<file path="src/rtl/eiu_pkg.sv">
// Shared constants and types for the exception/interrupt unit.
package eiu_pkg;

    localparam int ZCRV_XLEN      = 32;
    localparam int ZCRV_ADDR_SIZE = 32;

    // Synchronous exception cause codes.
    localparam logic [3:0] ZCRV_EXC_IADDR_MIS = 4'd0;
    localparam logic [3:0] ZCRV_EXC_ILLEGAL   = 4'd2;
    localparam logic [3:0] ZCRV_EXC_EBREAK    = 4'd3;
    localparam logic [3:0] ZCRV_EXC_LADDR_MIS = 4'd4;
    localparam logic [3:0] ZCRV_EXC_SADDR_MIS = 4'd6;
    localparam logic [3:0] ZCRV_EXC_ECALL_M   = 4'd11;

    // Machine interrupt cause codes.
    localparam logic [3:0] ZCRV_IRQ_MSI = 4'd3;
    localparam logic [3:0] ZCRV_IRQ_MTI = 4'd7;
    localparam logic [3:0] ZCRV_IRQ_MEI = 4'd11;

    // FSM state encodings.
    typedef enum logic [1:0] {
        ST_IDLE  = 2'd0,
        ST_REDIR = 2'd1,
        ST_WFI   = 2'd2
    } eiu_state_e;

    // Source of the value written to mtval on a trap.
    typedef enum logic [1:0] {
        MTVAL_ZERO    = 2'd0,
        MTVAL_BADADDR = 2'd1,
        MTVAL_INST    = 2'd2
    } mtval_sel_e;

endpackage

</file>
<file path="src/rtl/eiu_prio.sv">
// Priority encoder: picks one trap source out of the enabled interrupts and
// the synchronous exception flags of the committing instruction.
import eiu_pkg::*;

module eiu_prio (
    input  logic       irq_en,          // global machine interrupt enable
    input  logic [2:0] irq_vec,         // {MEI, MSI, MTI}, already masked by mie
    input  logic       exc_iaddr_mis,
    input  logic       exc_illegal,
    input  logic       exc_ecall,
    input  logic       exc_ebreak,
    input  logic       exc_laddr_mis,
    input  logic       exc_saddr_mis,
    output logic       take,
    output logic       is_irq,
    output logic [3:0] code,
    output mtval_sel_e mtval_sel
);

    // Interrupts first (MEI > MSI > MTI), then exceptions in architectural order.
    always_comb begin
        take      = 1'b1;
        is_irq    = 1'b0;
        code      = 4'd0;
        mtval_sel = MTVAL_ZERO;
        if (irq_en && (irq_vec != 3'b000)) begin
            is_irq = 1'b1;
            if (irq_vec[2])      code = ZCRV_IRQ_MEI;
            else if (irq_vec[1]) code = ZCRV_IRQ_MSI;
            else                 code = ZCRV_IRQ_MTI;
        end else if (exc_iaddr_mis) begin
            code      = ZCRV_EXC_IADDR_MIS;
            mtval_sel = MTVAL_BADADDR;
        end else if (exc_illegal) begin
            code      = ZCRV_EXC_ILLEGAL;
            mtval_sel = MTVAL_INST;
        end else if (exc_ebreak) begin
            code = ZCRV_EXC_EBREAK;
        end else if (exc_ecall) begin
            code = ZCRV_EXC_ECALL_M;
        end else if (exc_laddr_mis) begin
            code      = ZCRV_EXC_LADDR_MIS;
            mtval_sel = MTVAL_BADADDR;
        end else if (exc_saddr_mis) begin
            code      = ZCRV_EXC_SADDR_MIS;
            mtval_sel = MTVAL_BADADDR;
        end else begin
            take = 1'b0;
        end
    end

endmodule

</file>
<file path="src/rtl/eiu.sv">
// Exception/interrupt unit at the commit stage: trap/mret/wfi sequencing,
// trap values for the CSR file and the fetch redirect.
//
//   state | meaning
//   IDLE  | normal commit, decide trap / mret / wfi / retire
//   REDIR | one cycle after a redirect; commit ignored, no re-trap
//   WFI   | sleeping, commit stalled until a masked interrupt is pending
import eiu_pkg::*;

module eiu (
    input  logic        clk,
    input  logic        rst,
    input  logic        commit_valid,
    input  logic [31:0] commit_pc,
    input  logic [31:0] commit_inst,
    input  logic [31:0] commit_badaddr,
    input  logic        exc_iaddr_mis,
    input  logic        exc_illegal,
    input  logic        exc_ecall,
    input  logic        exc_ebreak,
    input  logic        exc_laddr_mis,
    input  logic        exc_saddr_mis,
    input  logic        is_mret,
    input  logic        is_wfi,
    input  logic        ext_irq,
    input  logic        time_irq,
    input  logic        soft_irq,
    input  logic [31:0] mtvec_r,
    input  logic [31:0] mstatus_r,
    input  logic [31:0] mepc_r,
    input  logic [31:0] mie_r,
    output logic        trap_en,
    output logic        mret_commit,
    output logic [31:0] mepc_from_eiu,
    output logic [31:0] mcause_from_eiu,
    output logic [31:0] mtval_from_eiu,
    output logic        inst_finish,
    output logic        flush,
    output logic        redirect_valid,
    output logic [31:0] redirect_pc,
    output logic        commit_stall
);

    eiu_state_e  state_q;
    logic [31:0] wfi_pc_q;
    logic        trap_en_q, mret_commit_q, inst_finish_q, flush_q;
    logic        redirect_valid_q, commit_stall_q;
    logic [31:0] mepc_q, mcause_q, mtval_q, redirect_pc_q;

    logic [2:0]  irq_vec;
    logic        take, is_irq;
    logic [3:0]  code;
    mtval_sel_e  mtval_sel;
    logic [31:0] vec_base, vec_off, vec_target, mcause_d, mtval_d;

    assign irq_vec = {ext_irq & mie_r[11], soft_irq & mie_r[3], time_irq & mie_r[7]};

    eiu_prio u_prio (
        .irq_en        (mstatus_r[3]),
        .irq_vec       (irq_vec),
        .exc_iaddr_mis (exc_iaddr_mis),
        .exc_illegal   (exc_illegal),
        .exc_ecall     (exc_ecall),
        .exc_ebreak    (exc_ebreak),
        .exc_laddr_mis (exc_laddr_mis),
        .exc_saddr_mis (exc_saddr_mis),
        .take          (take),
        .is_irq        (is_irq),
        .code          (code),
        .mtval_sel     (mtval_sel)
    );

    // Trap target, cause and tval; vectored offset only applies to interrupts.
    always_comb begin
        vec_base   = {mtvec_r[31:2], 2'b00};
        vec_off    = (mtvec_r[1:0] == 2'b01 && is_irq) ? {26'd0, code, 2'b00} : 32'd0;
        vec_target = vec_base + vec_off;
        mcause_d   = {is_irq, 27'd0, code};
        case (mtval_sel)
            MTVAL_BADADDR: mtval_d = commit_badaddr;
            MTVAL_INST:    mtval_d = commit_inst;
            default:       mtval_d = 32'd0;
        endcase
    end

    // Control FSM with registered pulse and value outputs.
    always_ff @(posedge clk) begin
        if (rst) begin
            state_q          <= ST_IDLE;
            wfi_pc_q         <= 32'd0;
            trap_en_q        <= 1'b0;
            mret_commit_q    <= 1'b0;
            inst_finish_q    <= 1'b0;
            flush_q          <= 1'b0;
            redirect_valid_q <= 1'b0;
            commit_stall_q   <= 1'b0;
            mepc_q           <= 32'd0;
            mcause_q         <= 32'd0;
            mtval_q          <= 32'd0;
            redirect_pc_q    <= 32'd0;
        end else begin
            trap_en_q        <= 1'b0;
            mret_commit_q    <= 1'b0;
            inst_finish_q    <= 1'b0;
            flush_q          <= 1'b0;
            redirect_valid_q <= 1'b0;
            commit_stall_q   <= 1'b0;
            case (state_q)
                ST_IDLE: begin
                    if (commit_valid) begin
                        if (take) begin
                            trap_en_q        <= 1'b1;
                            flush_q          <= 1'b1;
                            redirect_valid_q <= 1'b1;
                            redirect_pc_q    <= vec_target;
                            mepc_q           <= commit_pc;
                            mcause_q         <= mcause_d;
                            mtval_q          <= mtval_d;
                            state_q          <= ST_REDIR;
                        end else if (is_mret) begin
                            mret_commit_q    <= 1'b1;
                            inst_finish_q    <= 1'b1;
                            flush_q          <= 1'b1;
                            redirect_valid_q <= 1'b1;
                            redirect_pc_q    <= mepc_r;
                            state_q          <= ST_REDIR;
                        end else if (is_wfi) begin
                            inst_finish_q  <= 1'b1;
                            wfi_pc_q       <= commit_pc + 32'd4;
                            commit_stall_q <= 1'b1;
                            state_q        <= ST_WFI;
                        end else begin
                            inst_finish_q <= 1'b1;
                        end
                    end
                end
                ST_REDIR: begin
                    state_q <= ST_IDLE;
                end
                ST_WFI: begin
                    // Wake ignores the global enable; it only decides whether we trap.
                    if (irq_vec != 3'b000) begin
                        if (mstatus_r[3]) begin
                            trap_en_q        <= 1'b1;
                            flush_q          <= 1'b1;
                            redirect_valid_q <= 1'b1;
                            redirect_pc_q    <= vec_target;
                            mepc_q           <= wfi_pc_q;
                            mcause_q         <= mcause_d;
                            mtval_q          <= 32'd0;
                            state_q          <= ST_REDIR;
                        end else begin
                            state_q <= ST_IDLE;
                        end
                    end else begin
                        commit_stall_q <= 1'b1;
                    end
                end
                default: state_q <= ST_IDLE;
            endcase
        end
    end

    assign trap_en         = trap_en_q;
    assign mret_commit     = mret_commit_q;
    assign inst_finish     = inst_finish_q;
    assign flush           = flush_q;
    assign redirect_valid  = redirect_valid_q;
    assign redirect_pc     = redirect_pc_q;
    assign commit_stall    = commit_stall_q;
    assign mepc_from_eiu   = mepc_q;
    assign mcause_from_eiu = mcause_q;
    assign mtval_from_eiu  = mtval_q;

    // Only a few CSR bits matter to this unit.
    logic unused_csr_bits;
    assign unused_csr_bits = ^{mstatus_r[31:4], mstatus_r[2:0], mie_r[31:12],
                               mie_r[10:8], mie_r[6:4], mie_r[2:0]};

endmodule

</file>
<file path="config.mk">
export PLATFORM = asap7
export DESIGN_NAME = eiu
export DESIGN_NICKNAME = d
export VERILOG_FILES = /design/src/rtl/eiu_pkg.sv /design/src/rtl/eiu_prio.sv /design/src/rtl/eiu.sv
export SDC_FILE = /design/constraint.sdc
export NUM_CORES = 1
export LEC_CHECK = 0
export ABC_AREA = 0
export BUFFER_PORTS_ARGS = -buffer_cell BUFx4_ASAP7_75t_R
export CAP_MARGIN = 0
export CORE_UTILIZATION = 40
export CORNER = BC
export CTS_CLUSTER_SIZE = 20
export DETAILED_ROUTE_END_ITERATION = 10
export GPL_TIMING_DRIVEN = 0
export PLACE_DENSITY = 0.77
export SLEW_MARGIN = 20
export SYNTH_ARGS = -nofsm -noshare
export SYNTH_HDL_FRONTEND = slang
export SYNTH_HIERARCHICAL = 1
export SYNTH_MINIMUM_KEEP_SIZE = 0
export SYNTH_SLANG_ARGS = --single-unit
</file>
<file path="constraint.sdc">
# times in ps, capacitances in fF
create_clock -name clk -period 655 [get_ports clk]
set_input_delay 65.5 -clock clk [delete_from_list [all_inputs] [get_ports clk]]
set_output_delay 65.5 -clock clk [all_outputs]
set_load 1 [all_outputs]
</file>
==> results of run 1 <==
power by group through the flow:
stage	combinational, mW	clock, mW	sequential (mW)
4_1_cts	0.244	0.394	0.365
3_3_place_gp	0.242	0	0.375
2_1_floorplan	0.141	0	0.374
3_5_place_dp	0.243	0	0.375
5_1_grt	0.254	0.403	0.366
6_report	0.243	0.392	0.365
cells by family after synthesis:
logic type | after synthesis | synth area share (%)
AO/OA/AOI/OAI | 275 | 27.24
AND/OR/NAND/NOR | 267 | 20.52
buffers and inverters | 214 | 10.21
flip-flops | 140 | 34.31
XOR/XNOR | 54 | 7.302
adder cells (fa/ha/maj) | 3 | 0.3921
other | 1 | 0.03676
cell type report:
cell class | count | area (µm²) | area share (%)
Tap cell | 126 | 3.674 | 2.300
Buffer | 93 | 6.794 | 4.254
Inverter | 121 | 5.351 | 3.350
Multi-Input combinational cell | 599 | 65.99 | 41.31
Sequential cell | 140 | 40.82 | 25.56
Clock inverter | 11 | 2.114 | 1.324
Tie cell | 27 | 1.181 | 0.7394
Timing Repair Buffer | 283 | 28.88 | 18.08
Clock buffer | 21 | 4.913 | 3.076
worst min-delay path by stage:
stage,from,to,depth (start not counted)
6_report,is_mret,mret_commit$_SDFF_PP0_,2
5_1_grt,is_mret,mret_commit$_SDFF_PP0_,2
4_1_cts,is_mret,mret_commit$_SDFF_PP0_,2
3_5_place_dp,mepc_from_eiu[22]$_SDFFE_PP0P_,mepc_from_eiu[22]$_SDFFE_PP0P_,1
3_3_place_gp,mepc_from_eiu[30]$_SDFFE_PP0P_,mepc_from_eiu[30]$_SDFFE_PP0P_,1
2_1_floorplan,redirect_pc[2]$_SDFFE_PP0P_,redirect_pc[2]$_SDFFE_PP0P_,1
flip-flops by register name, summed over array words and instances (netlist names):
name	cells
mret_commit	1
commit_stall	1
trap_en	1
inst_finish	1
mtval_from_eiu	32
mcause_from_eiu	5
redirect_valid	1
redirect_pc	32
state_q	2
wfi_pc_q	32
mepc_from_eiu	32
stage by stage:
stage          cell area (µm²)  power (mW)
3_5_place_dp             152.7      0.6181
2_1_floorplan            120.1      0.5144
6_report                 159.7       1.000
3_3_place_gp             152.7      0.6173
4_1_cts                  159.7       1.003
5_1_grt                  159.7       1.022
layer usage:
metal	track usage, %	wire (µm)	share of wire, %	vias to the layer above
M7	0	0	0	-
M6	0	0	0	0
M5	4.689	242	7.2	0
M4	3.619	360	11	200
M3	19.66	1456	44	657
M2	24.24	1281	38	5224
M1	-	-	-	3888
cells in the final DEF, fill, tap and decap left out, types with 2 or more instances in the layout:
cell / Yosys / routed
AND2x2: 52 / 52
AND3x1: 76 / 76
AND4x1: 18 / 18
AND4x2: 6 / 6
AND5x1: 3 / 3
AND5x2: 2 / 2
AO21x1: 65 / 65
AO22x1: 34 / 34
AO32x1: 3 / 3
AOI211x1: 32 / 32
AOI21x1: 17 / 17
BUFx10: 0 / 16
BUFx2: 92 / 92
BUFx24: 0 / 3
BUFx4: 0 / 284
CKINVDCx5p33: 0 / 3
DFFHQNx1: 140 / 140
INVx1: 119 / 119
INVx5: 0 / 3
INVx6: 0 / 3
MAJx2: 2 / 2
NAND2x1: 68 / 68
NOR2x1: 8 / 8
OA211x2: 86 / 86
OA21x2: 29 / 29
OAI21x1: 5 / 5
OR2x2: 9 / 9
OR3x1: 21 / 21
OR4x1: 2 / 2
TIELOx1: 1 / 27
XNOR2x2: 25 / 25
XOR2x1: 2 / 2
XOR2x2: 27 / 27
==> metrics.md, run 1 <==
| Metric | Value |
|---|---|
| Htree depth | 4 |
| Share of cells above drive strength 1 | 50.27% |
| Die W | 19.25 µm |
| Arr. time, crit path | 430 ps |
| Setup slack, reg-to-reg | 394 ps |
| Grt total ovfl | 0 |
| # hold bufs at CTS | 0 |
| Top-count cell post-synth | DFFHQNx1 |
| Syn-to-layout area delta | 34.22% |
| Site row count | 63 |
| Routed Antenna Nets | 0 |
| Synthesis-stage register bit count | 140 |
| Clock Root Buffer | BUFx4 |
| GPL Wtd Cong | 0.5860 |
| Net Sw Frac | 27.52% |
| Achievable Freq | 2637 MHz |
| Worst path depth | 17 |
| Pre-CTS WS | 213.8 ps |
| Initial DRC Count | 188 |
| Setup WS post-layout | 275.8 ps |
| RR Endpoint | redirect_pc[22]$_SDFFE_PP0P_ |
| CP bufs+invs | 4 |
| Final wirelength | 3340 µm |
| Logic pwr share | 24.3% |
| R2r worst-path depth | 8 |
| Setup CP Type | in -> reg |
| Post-Syn Area | 119.0 µm² |
| First-pass GRT wire length | 4895 µm |
| # diodes | 0 |
| Synth top area share | 34.31% |
| Resize count post-CTS | 0 |
| Crit-path max cell delay | 35 ps |
| Vias per inst | 7.015 |
| Primary FF master, synth | DFFHQNx1 |
| Clock Power Share | 39.2% |
| Top post-synthesis cells by area | DFFHQNx1, OA211x2, BUFx2 |
| Initial Utilization | 40.74% |
| Final Non-Filler Cells | 1421 |
| Slew @ Worst Pin | 64.19 ps |
| Total of max-cap violations | 0 |
| Internal Power | 0.7249 mW |
| Clock Path Buffers | 2 |
| Fin util | 54.68% |
| Syn. warnings | 33 |
| Netlist cell types | 37 |
| P_leak | 103.7 nW |
| Psw | 0.2753 mW |
| DIE HEIGHT | 19.25 µm |
| Fin Hold WS | 20.50 ps |
| Max Clock Skew | 4.269 ps |
| Port bufs | 283 |
| Via Count | 9969 |
| CP Capture Type | flip-flop |
| Largest net degree at the start of global routing | 17 |
| Clk Latency, worst-skew pair | 65 ps |
| Setup repair bufs after CTS | 0 |
| Cells after Synth | 954 |
| Top cell family by delay on the critical path | simple AND/OR/NAND/NOR gates |
| Hold Path Class | in -> reg |
| Reg clk slew, reported paths | 12 ps |
| DR WL/cell | 2.350 µm |
| RSZ-0062 raised after global routing | no |
| Async SR Flop Fraction | 0% |
| First-pass DRT Iterations | 4 |
| I/O pins | 372 |
| Startpoint types | primary input |
| Clock Sinks | 140 |
| Slew Limit Fails | 0 |
| Slowest-stage cell, CP | FAx1 |
| Critical path data required time | 706 ps |
| Post-Place Cells | 1389 |
| Yosys top cell by area | DFFHQNx1 |
| Pwr Density | 6263 mW/mm² |
| End of the critical path | redirect_pc[15]$_SDFFE_PP0P_ |
| Critical path fanouts, max | 10 |
| Reg2reg start | state_q[1]$_SDFFE_PP0P_ |
| Final min period | 379.2 ps |
| Max_slew headroom | 79.94% |
| Final worst path period share | 57.89% |
| Post-DP HPWL | 2644 µm |
| Status | complete, no violations |
| GRT Overall Usage | 10.60% |
| Max VDD drop | 2.059 mV |
| DRC viols | 0 |
| Sequential area share after synthesis | 34.31% |
| Fin nets | 1521 |
| Final Hold Vio Count | 0 |
| Sequential share of power | 36.5% |
| Post-synth top cells | DFFHQNx1, INVx1, BUFx2 |
| CTS tree | done |
| CP startpoint | ext_irq |
| CTS Buf Count | 17 |
| CP Cell Sequence | BUFx4, AND2x2, OR2x2, OAI21x1, INVx4, AND2x2, AND4x1, INVx1, FAx1, MAJx2, AO31x2, AND3x1, OA21x2, BUFx2, AND3x1, XOR2x2, OA21x2 |
| Vias in the first global route | 9203 |
| Die ar. | 370.5 µm² |
| Fill count | 1532 |
| Setup Viol. Count Final | 0 |
| Post-Route Setup TNS | 0 ps |
| Mean Syn Cell Area | 0.1247 µm² |
| Core box area | 292.1 µm² |
No activity file was read; power rests on OpenSTA's default activity.
==> run 2, diff against run 1 <==
PLACE_DENSITY = 0.8   (was 0.77)
clock period = 341 ps   (was 655 ps; I/O delays follow)
==> metrics.md, run 2 (synthesis gave the netlist of run 1 again) <==
| Metric | Value |
|---|---|
| Core box area | 292.1 µm² (unchanged) |
| GPL Wtd Cong | 0.5869 (+0.15%) |
| RR Endpoint | redirect_pc[29]$_SDFFE_PP0P_ |
| Clock Root Buffer | BUFx4 |
| Final Non-Filler Cells | 1438 (+1.2%) |
| Setup CP Type | in -> reg |
| Hold Path Class | in -> reg |
| Setup Viol. Count Final | 0 (unchanged) |
| Max_slew headroom | 79.69% (-0.25 points) |
| CP Capture Type | flip-flop |
| Site row count | 63 (unchanged) |
| Clock Sinks | 140 (unchanged) |
| Commonest non-fill, non-tap cell in the layout | BUFx4 |
| RSZ-0062 raised after global routing | no |
| P_leak | 104.4 nW (+0.60%) |
| Achievable Freq | 3031 MHz |
| Slew @ Worst Pin | 64.99 ps (+0.7997 ps) |
| Worst Hold Path EP | redirect_pc[8]$_SDFFE_PP0P_ |
| CTS Buf Count | 17 (unchanged) |
| Clk Latency, worst-skew pair | 65 ps (about the same) |
| Slew Limit Fails | 0 (unchanged) |
| Hold Crit Start | mtvec_r[8] |
| Initial Utilization | 40.74% (unchanged) |
| Final wirelength | 3253 µm (-2.6%) |
| Via Count | 10020 (+0.47%) |
| Post-Place Cells | 1389 (unchanged) |
| Tot Pwr | 1.854 mW (+85%) |
| Fill count | 1492 (-2.6%) |
| Status | complete, no violations |
| Max VDD drop | 3.653 mV (+77%) |
| DRC viols | 0 (unchanged) |
| Vias in the first global route | 9353 (+1.6%) |
| First-pass DRT Iterations | 4 (unchanged) |
| Most frequent cells in the layout | BUFx4, DFFHQNx1, INVx1 |
| Largest net degree at the start of global routing | 17 (unchanged) |
| First-pass GRT wire length | 4819 µm (-1.6%) |
| Critical path data required time | 393 ps (-313 ps) |
| Die ar. | 370.5 µm² (unchanged) |
| Grt total ovfl | 0 (unchanged) |
| Max Clock Skew | 4.734 ps (+0.4653 ps) |
| Hold Path Stages | 4 (+2) |
| DIE HEIGHT | 19.25 µm (unchanged) |
| Reg clk slew, reported paths | 13 ps (about the same) |
| Htree depth | 4 (unchanged) |
| Vias per inst | 6.965 (-0.72%) |
| Setup slack, reg-to-reg | 87 ps (-307 ps) |
| Final min period | 329.9 ps |
| Port bufs | 283 (unchanged) |
| Post-Route Setup TNS | 0 ps (unchanged) |
| Final Hold Vio Count | 0 (unchanged) |
| Final worst path period share | 96.76% |
| R2r worst-path depth | 8 (unchanged) |
| Routed Antenna Nets | 0 (unchanged) |
| Clock Path Buffers | 2 (unchanged) |
| Syn-to-layout area delta | 34.77% |
| Reg2reg start | state_q[1]$_SDFFE_PP0P_ |
| Pwr Density | 11560 mW/mm² (+85%) |
| Initial DRC Count | 220 (+17%) |
| Setup repair bufs after CTS | 0 (unchanged) |
| Post-DP HPWL | 2597 µm (-1.8%) |
| CTS tree | done |
| # diodes | 0 (unchanged) |
| DR WL/cell | 2.262 µm (-3.8%) |
| Fin nets | 1538 (+1.1%) |
| Startpoint types | primary input |
| Share of cells above drive strength 1 | 51.07% (+0.80 points) |
| Arr. time, crit path | 382 ps (-49 ps) |
| GRT Overall Usage | 10.34% (-0.26 points) |
| Total of max-cap violations | 0 (unchanged) |
| I/O pins | 372 (unchanged) |
| Die W | 19.25 µm (unchanged) |
| Critical path fanouts, max | 10 (unchanged) |
run 2: cell type report:
type	instances	area (µm²)	share of cell area [%]
well taps	126	3.674	2.291
flip-flops and latches	140	40.82	25.45
tie cells	27	1.181	0.7364
clock inverters	11	1.575	0.9818
clock buffers	21	4.389	2.736
multi-input cells	599	66.40	41.40
repair buffers	300	30.12	18.78
plain buffers	93	6.867	4.282
inverters	121	5.351	3.336
run 2: what timing repair did:
item,4_1_cts,5_1_grt
endpoints found under the hold margin,16,1
resized for setup,0,0
hold buffers,16,1
run 2: worst max-delay path by stage:
stage | start | to | slack (ps)
detailed placement | ext_irq | redirect_pc[30]$_SDFFE_PP0P_ | -54
floorplan | ext_irq | redirect_pc[30]$_SDFFE_PP0P_ | -20
global route | mie_r[11] | redirect_pc[15]$_SDFFE_PP0P_ | 5
global placement | mie_r[11] | redirect_pc[12]$_SDFFE_PP0P_ | -52
finish | ext_irq | redirect_pc[12]$_SDFFE_PP0P_ | 11
CTS | ext_irq | redirect_pc[12]$_SDFFE_PP0P_ | 13
run 2: per-stage QoR:
step	utilization (%)	area [µm²]	worst slack, ps	hold WS, ps
detailed placement	52.44	153.2	-54.00	40.02
CTS	54.88	160.3	13.19	0.6634
finish	54.91	160.4	11.06	1.959
floorplan	-	120.6	-19.68	33.56
global route	54.91	160.4	4.717	0.3644
global placement	52.44	153.2	-52.31	40.16
run 2: where the power goes:
part	total (mW)	leakage [nW]	switching, mW	internal [mW]
Clock	0.683	5.15	0.294	0.388
Sequential	0.701	22.8	0.0191	0.681
Combinational	0.471	76.4	0.199	0.272
run 2: critical path, cell delays in order:
cell and delay (ps):
BUFx4 15, AND2x4 14, OR2x2 18, OAI21x1 16
INVx4 14, AO21x1 19, AND4x1 28, INVx1 12
FAx1 35, MAJx2 30, AO31x2 17, AND3x1 17
OA21x2 25, BUFx6f 20, AND3x4 22, XOR2x2 24
OA21x2 14
run 2: metal layers:
layer | vias to the layer above | routed length, µm | track usage, %
M2 | 5172 | 1201 | 23.81
M1 | 3923 | - | -
M3 | 724 | 1455 | 19.47
M5 | 0 | 199 | 3.829
M7 | - | 0 | 0
M4 | 197 | 397 | 3.641
M6 | 0 | 0 | 0
==> run 3, diff against run 2 <==
BUFFER_PORTS_ARGS = not set   (was -buffer_cell BUFx4_ASAP7_75t_R)
DONT_BUFFER_PORTS = 1   (was not set)
PLACE_DENSITY = 0.68   (was 0.8)
==> metrics.md, run 3 (synthesis gave the netlist of run 1 again) <==
| Metric | Value |
|---|---|
| DRC viols | 0 (unchanged) |
| CTS tree | done |
| Finished layout cell area | 138.0 µm² (-14%) |
| DIE HEIGHT | 19.25 µm (unchanged) |
| End of the critical path | redirect_pc[8]$_SDFFE_PP0P_ |
| Pre-CTS WS | -38.89 ps (+15.11 ps) |
| Final min period | 328.8 ps (-1.144 ps) |
| Fill count | 1518 (+1.7%) |
| Clock Root Buffer | BUFx4 |
| Psw | 0.4579 mW (-11%) |
| Setup slack, reg-to-reg | 87 ps (about the same) |
| RR Endpoint | redirect_pc[28]$_SDFFE_PP0P_ |
| Area of the multi-input gates | 66.40 µm² (unchanged) |
| Via Count | 9425 (-5.9%) |
| Final Hold Vio Count | 0 (unchanged) |
| # diodes | 0 (unchanged) |
| CP Capture Type | flip-flop |
| First-pass GRT wire length | 4742 µm (-1.6%) |
| Logic pwr share | 19.6% (-5.8 points) |
| Initial DRC Count | 180 (-18%) |
| Placed cell area | 124.3 µm² (-19%) |
| Reg clk slew, reported paths | 12 ps (about the same) |
| Max_slew headroom | 78.06% (-1.6 points) |
| I/O pins | 372 (unchanged) |
| Slew @ Worst Pin | 70.22 ps (+5.225 ps) |
| Post-DP HPWL | 2493 µm (-4.0%) |
| GPL Wtd Cong | 0.5838 (-0.53%) |
| Largest net degree at the start of global routing | 17 (unchanged) |
| Initial Utilization | 40.74% (unchanged) |
| DR WL/cell | 2.672 µm (+18%) |
| Post-Route Setup TNS | 0 ps (unchanged) |
| Setup Viol. Count Final | 0 (unchanged) |
| Post-Place Cells | 1106 (-20%) |
| Final Non-Filler Cells | 1245 (-13%) |
| Clk Latency, worst-skew pair | 62 ps (-3 ps) |
| Clock Power Share | 40.5% (+3.7 points) |
| Routed Antenna Nets | 0 (unchanged) |
| Startpoint types | primary input |
| Grt total ovfl | 0 (unchanged) |
| Status | complete, no violations |
| Setup WS post-layout | 12.21 ps (+1.144 ps) |
| P_leak | 86.45 nW (-17%) |
| Syn-to-layout area delta | 15.98% |
| Vias per inst | 7.570 (+8.7%) |
| First-pass DRT Iterations | 4 (unchanged) |
| Max VDD drop | 4.284 mV (+17%) |
| Fin util | 47.25% (-7.7 points) |
| R2r worst-path depth | 8 (unchanged) |
| Most frequent cells in the layout | BUFx2, DFFHQNx1, INVx1 |
| Die ar. | 370.5 µm² (unchanged) |
| Port bufs | 0 (-100%) |
| Pwr Density | 12750 mW/mm² (+10%) |
| Resize count post-CTS | 0 (unchanged) |
| Die W | 19.25 µm (unchanged) |
| CP startpoint | ext_irq |
| Internal Power | 1.302 mW (-3.0%) |
| Clock Sinks | 140 (unchanged) |
| Sequential share of power | 39.9% (+2.1 points) |
| Core box area | 292.1 µm² (unchanged) |
| Achievable Freq | 3041 MHz (+0.35%) |
| Total of max-cap violations | 0 (unchanged) |
| Final worst path period share | 96.42% (-0.34 points) |
| Critical path fanouts, max | 10 (unchanged) |
| Clock Path Buffers | 2 (unchanged) |
| Reg2reg start | state_q[1]$_SDFFE_PP0P_ |
| Critical path data required time | 392 ps (about the same) |
| Arr. time, crit path | 380 ps (-2 ps) |
| Fin nets | 1346 (-12%) |
| Slew Limit Fails | 0 (unchanged) |
| Net Sw Frac | 26.02% (-1.6 points) |
| RSZ-0062 raised after global routing | no |
| Max Clock Skew | 2.946 ps (-1.788 ps) |
| Setup CP Type | in -> reg |
| Htree depth | 4 (unchanged) |
| Hold Path Class | in -> reg |
| CTS Buf Count | 17 (unchanged) |
| FF+latch area | 40.82 µm² (unchanged) |
| Site row count | 63 (unchanged) |
| Commonest non-fill, non-tap cell in the layout | BUFx2 |
| Share of cells above drive strength 1 | 42.63% (-8.4 points) |
| Vias in the first global route | 8578 (-8.3%) |
| Final wirelength | 3327 µm (+2.3%) |
| GRT Overall Usage | 10.43% (+0.093 points) |
run 3: changes by cell type in the layout (fill, tap and decap cells not counted), sizes merged:
cell / change
CKINVDC: -2
INV: -3
BUF: -188
run 3: worst min-delay path by stage:
stage	start	end	cells past startpoint
2_1_floorplan	is_mret	mret_commit$_SDFF_PP0_	1
3_3_place_gp	is_mret	mret_commit$_SDFF_PP0_	1
3_5_place_dp	is_mret	mret_commit$_SDFF_PP0_	1
4_1_cts	mtvec_r[9]	redirect_pc[10]$_SDFFE_PP0P_	3
5_1_grt	mtvec_r[21]	redirect_pc[22]$_SDFFE_PP0P_	3
6_report	commit_valid	inst_finish$_SDFF_PP0_	2
run 3: timing repair:
action / CTS / global route
endpoints found under the hold margin: 100 / 6
setup endpoints to repair: 0 / 0
setup buffers: 0 / 0
hold buffers: 100 / 8
run 3: power groups by stage:
stage	sequential, mW	combinational (mW)	clock (mW)
after detailed placement	0.720	0.310	0
after floorplan	0.718	0.271	0
after global routing	0.702	0.362	0.739
after global placement	0.720	0.309	0
final	0.701	0.346	0.713
after CTS	0.702	0.344	0.720
run 3: worst max-delay path: stages:
cell and delay, ps:
AND2x4 13, OR2x2 17, OAI21x1 16, INVx4 14, AO21x1 19, AND4x1 29, INVx1 13, FAx1 36
MAJx2 30, AO31x2 17, AND3x1 18, OA21x2 25, BUFx6f 21, AOI21x1 8, BUFx2 14, OAI21x1 8
BUFx2 14, AND3x1 17, BUFx2 13
run 3: final cells by class:
cell class                      count  share of cell area (%)
Buffer                             93                   4.976
Clock buffer                       25                   3.898
Clock inverter                      6                  0.3381
Inverter                          121                   3.877
Multi-Input combinational cell    599                   48.11
Sequential cell                   140                   29.58
Tap cell                          126                   2.662
Tie cell                           27                  0.8557
Timing Repair Buffer              108                   5.705
run 3: stage by stage:
stage,hold WS [ps],power (mW)
after floorplan,33.56,0.9888
after global placement,34.80,1.028
after detailed placement,34.74,1.030
after CTS,0.06159,1.766
after global routing,0.1474,1.803
final,2.475,1.760
run 3: per-layer routing:
layer	global-route usage, %	wire length [µm]	vias up
M3	19.58	1452	778
M1	-	-	3538
M5	4.142	236	4
M6	0	1	0
M2	22.80	1161	4878
M4	4.837	476	227
M7	0	0	-
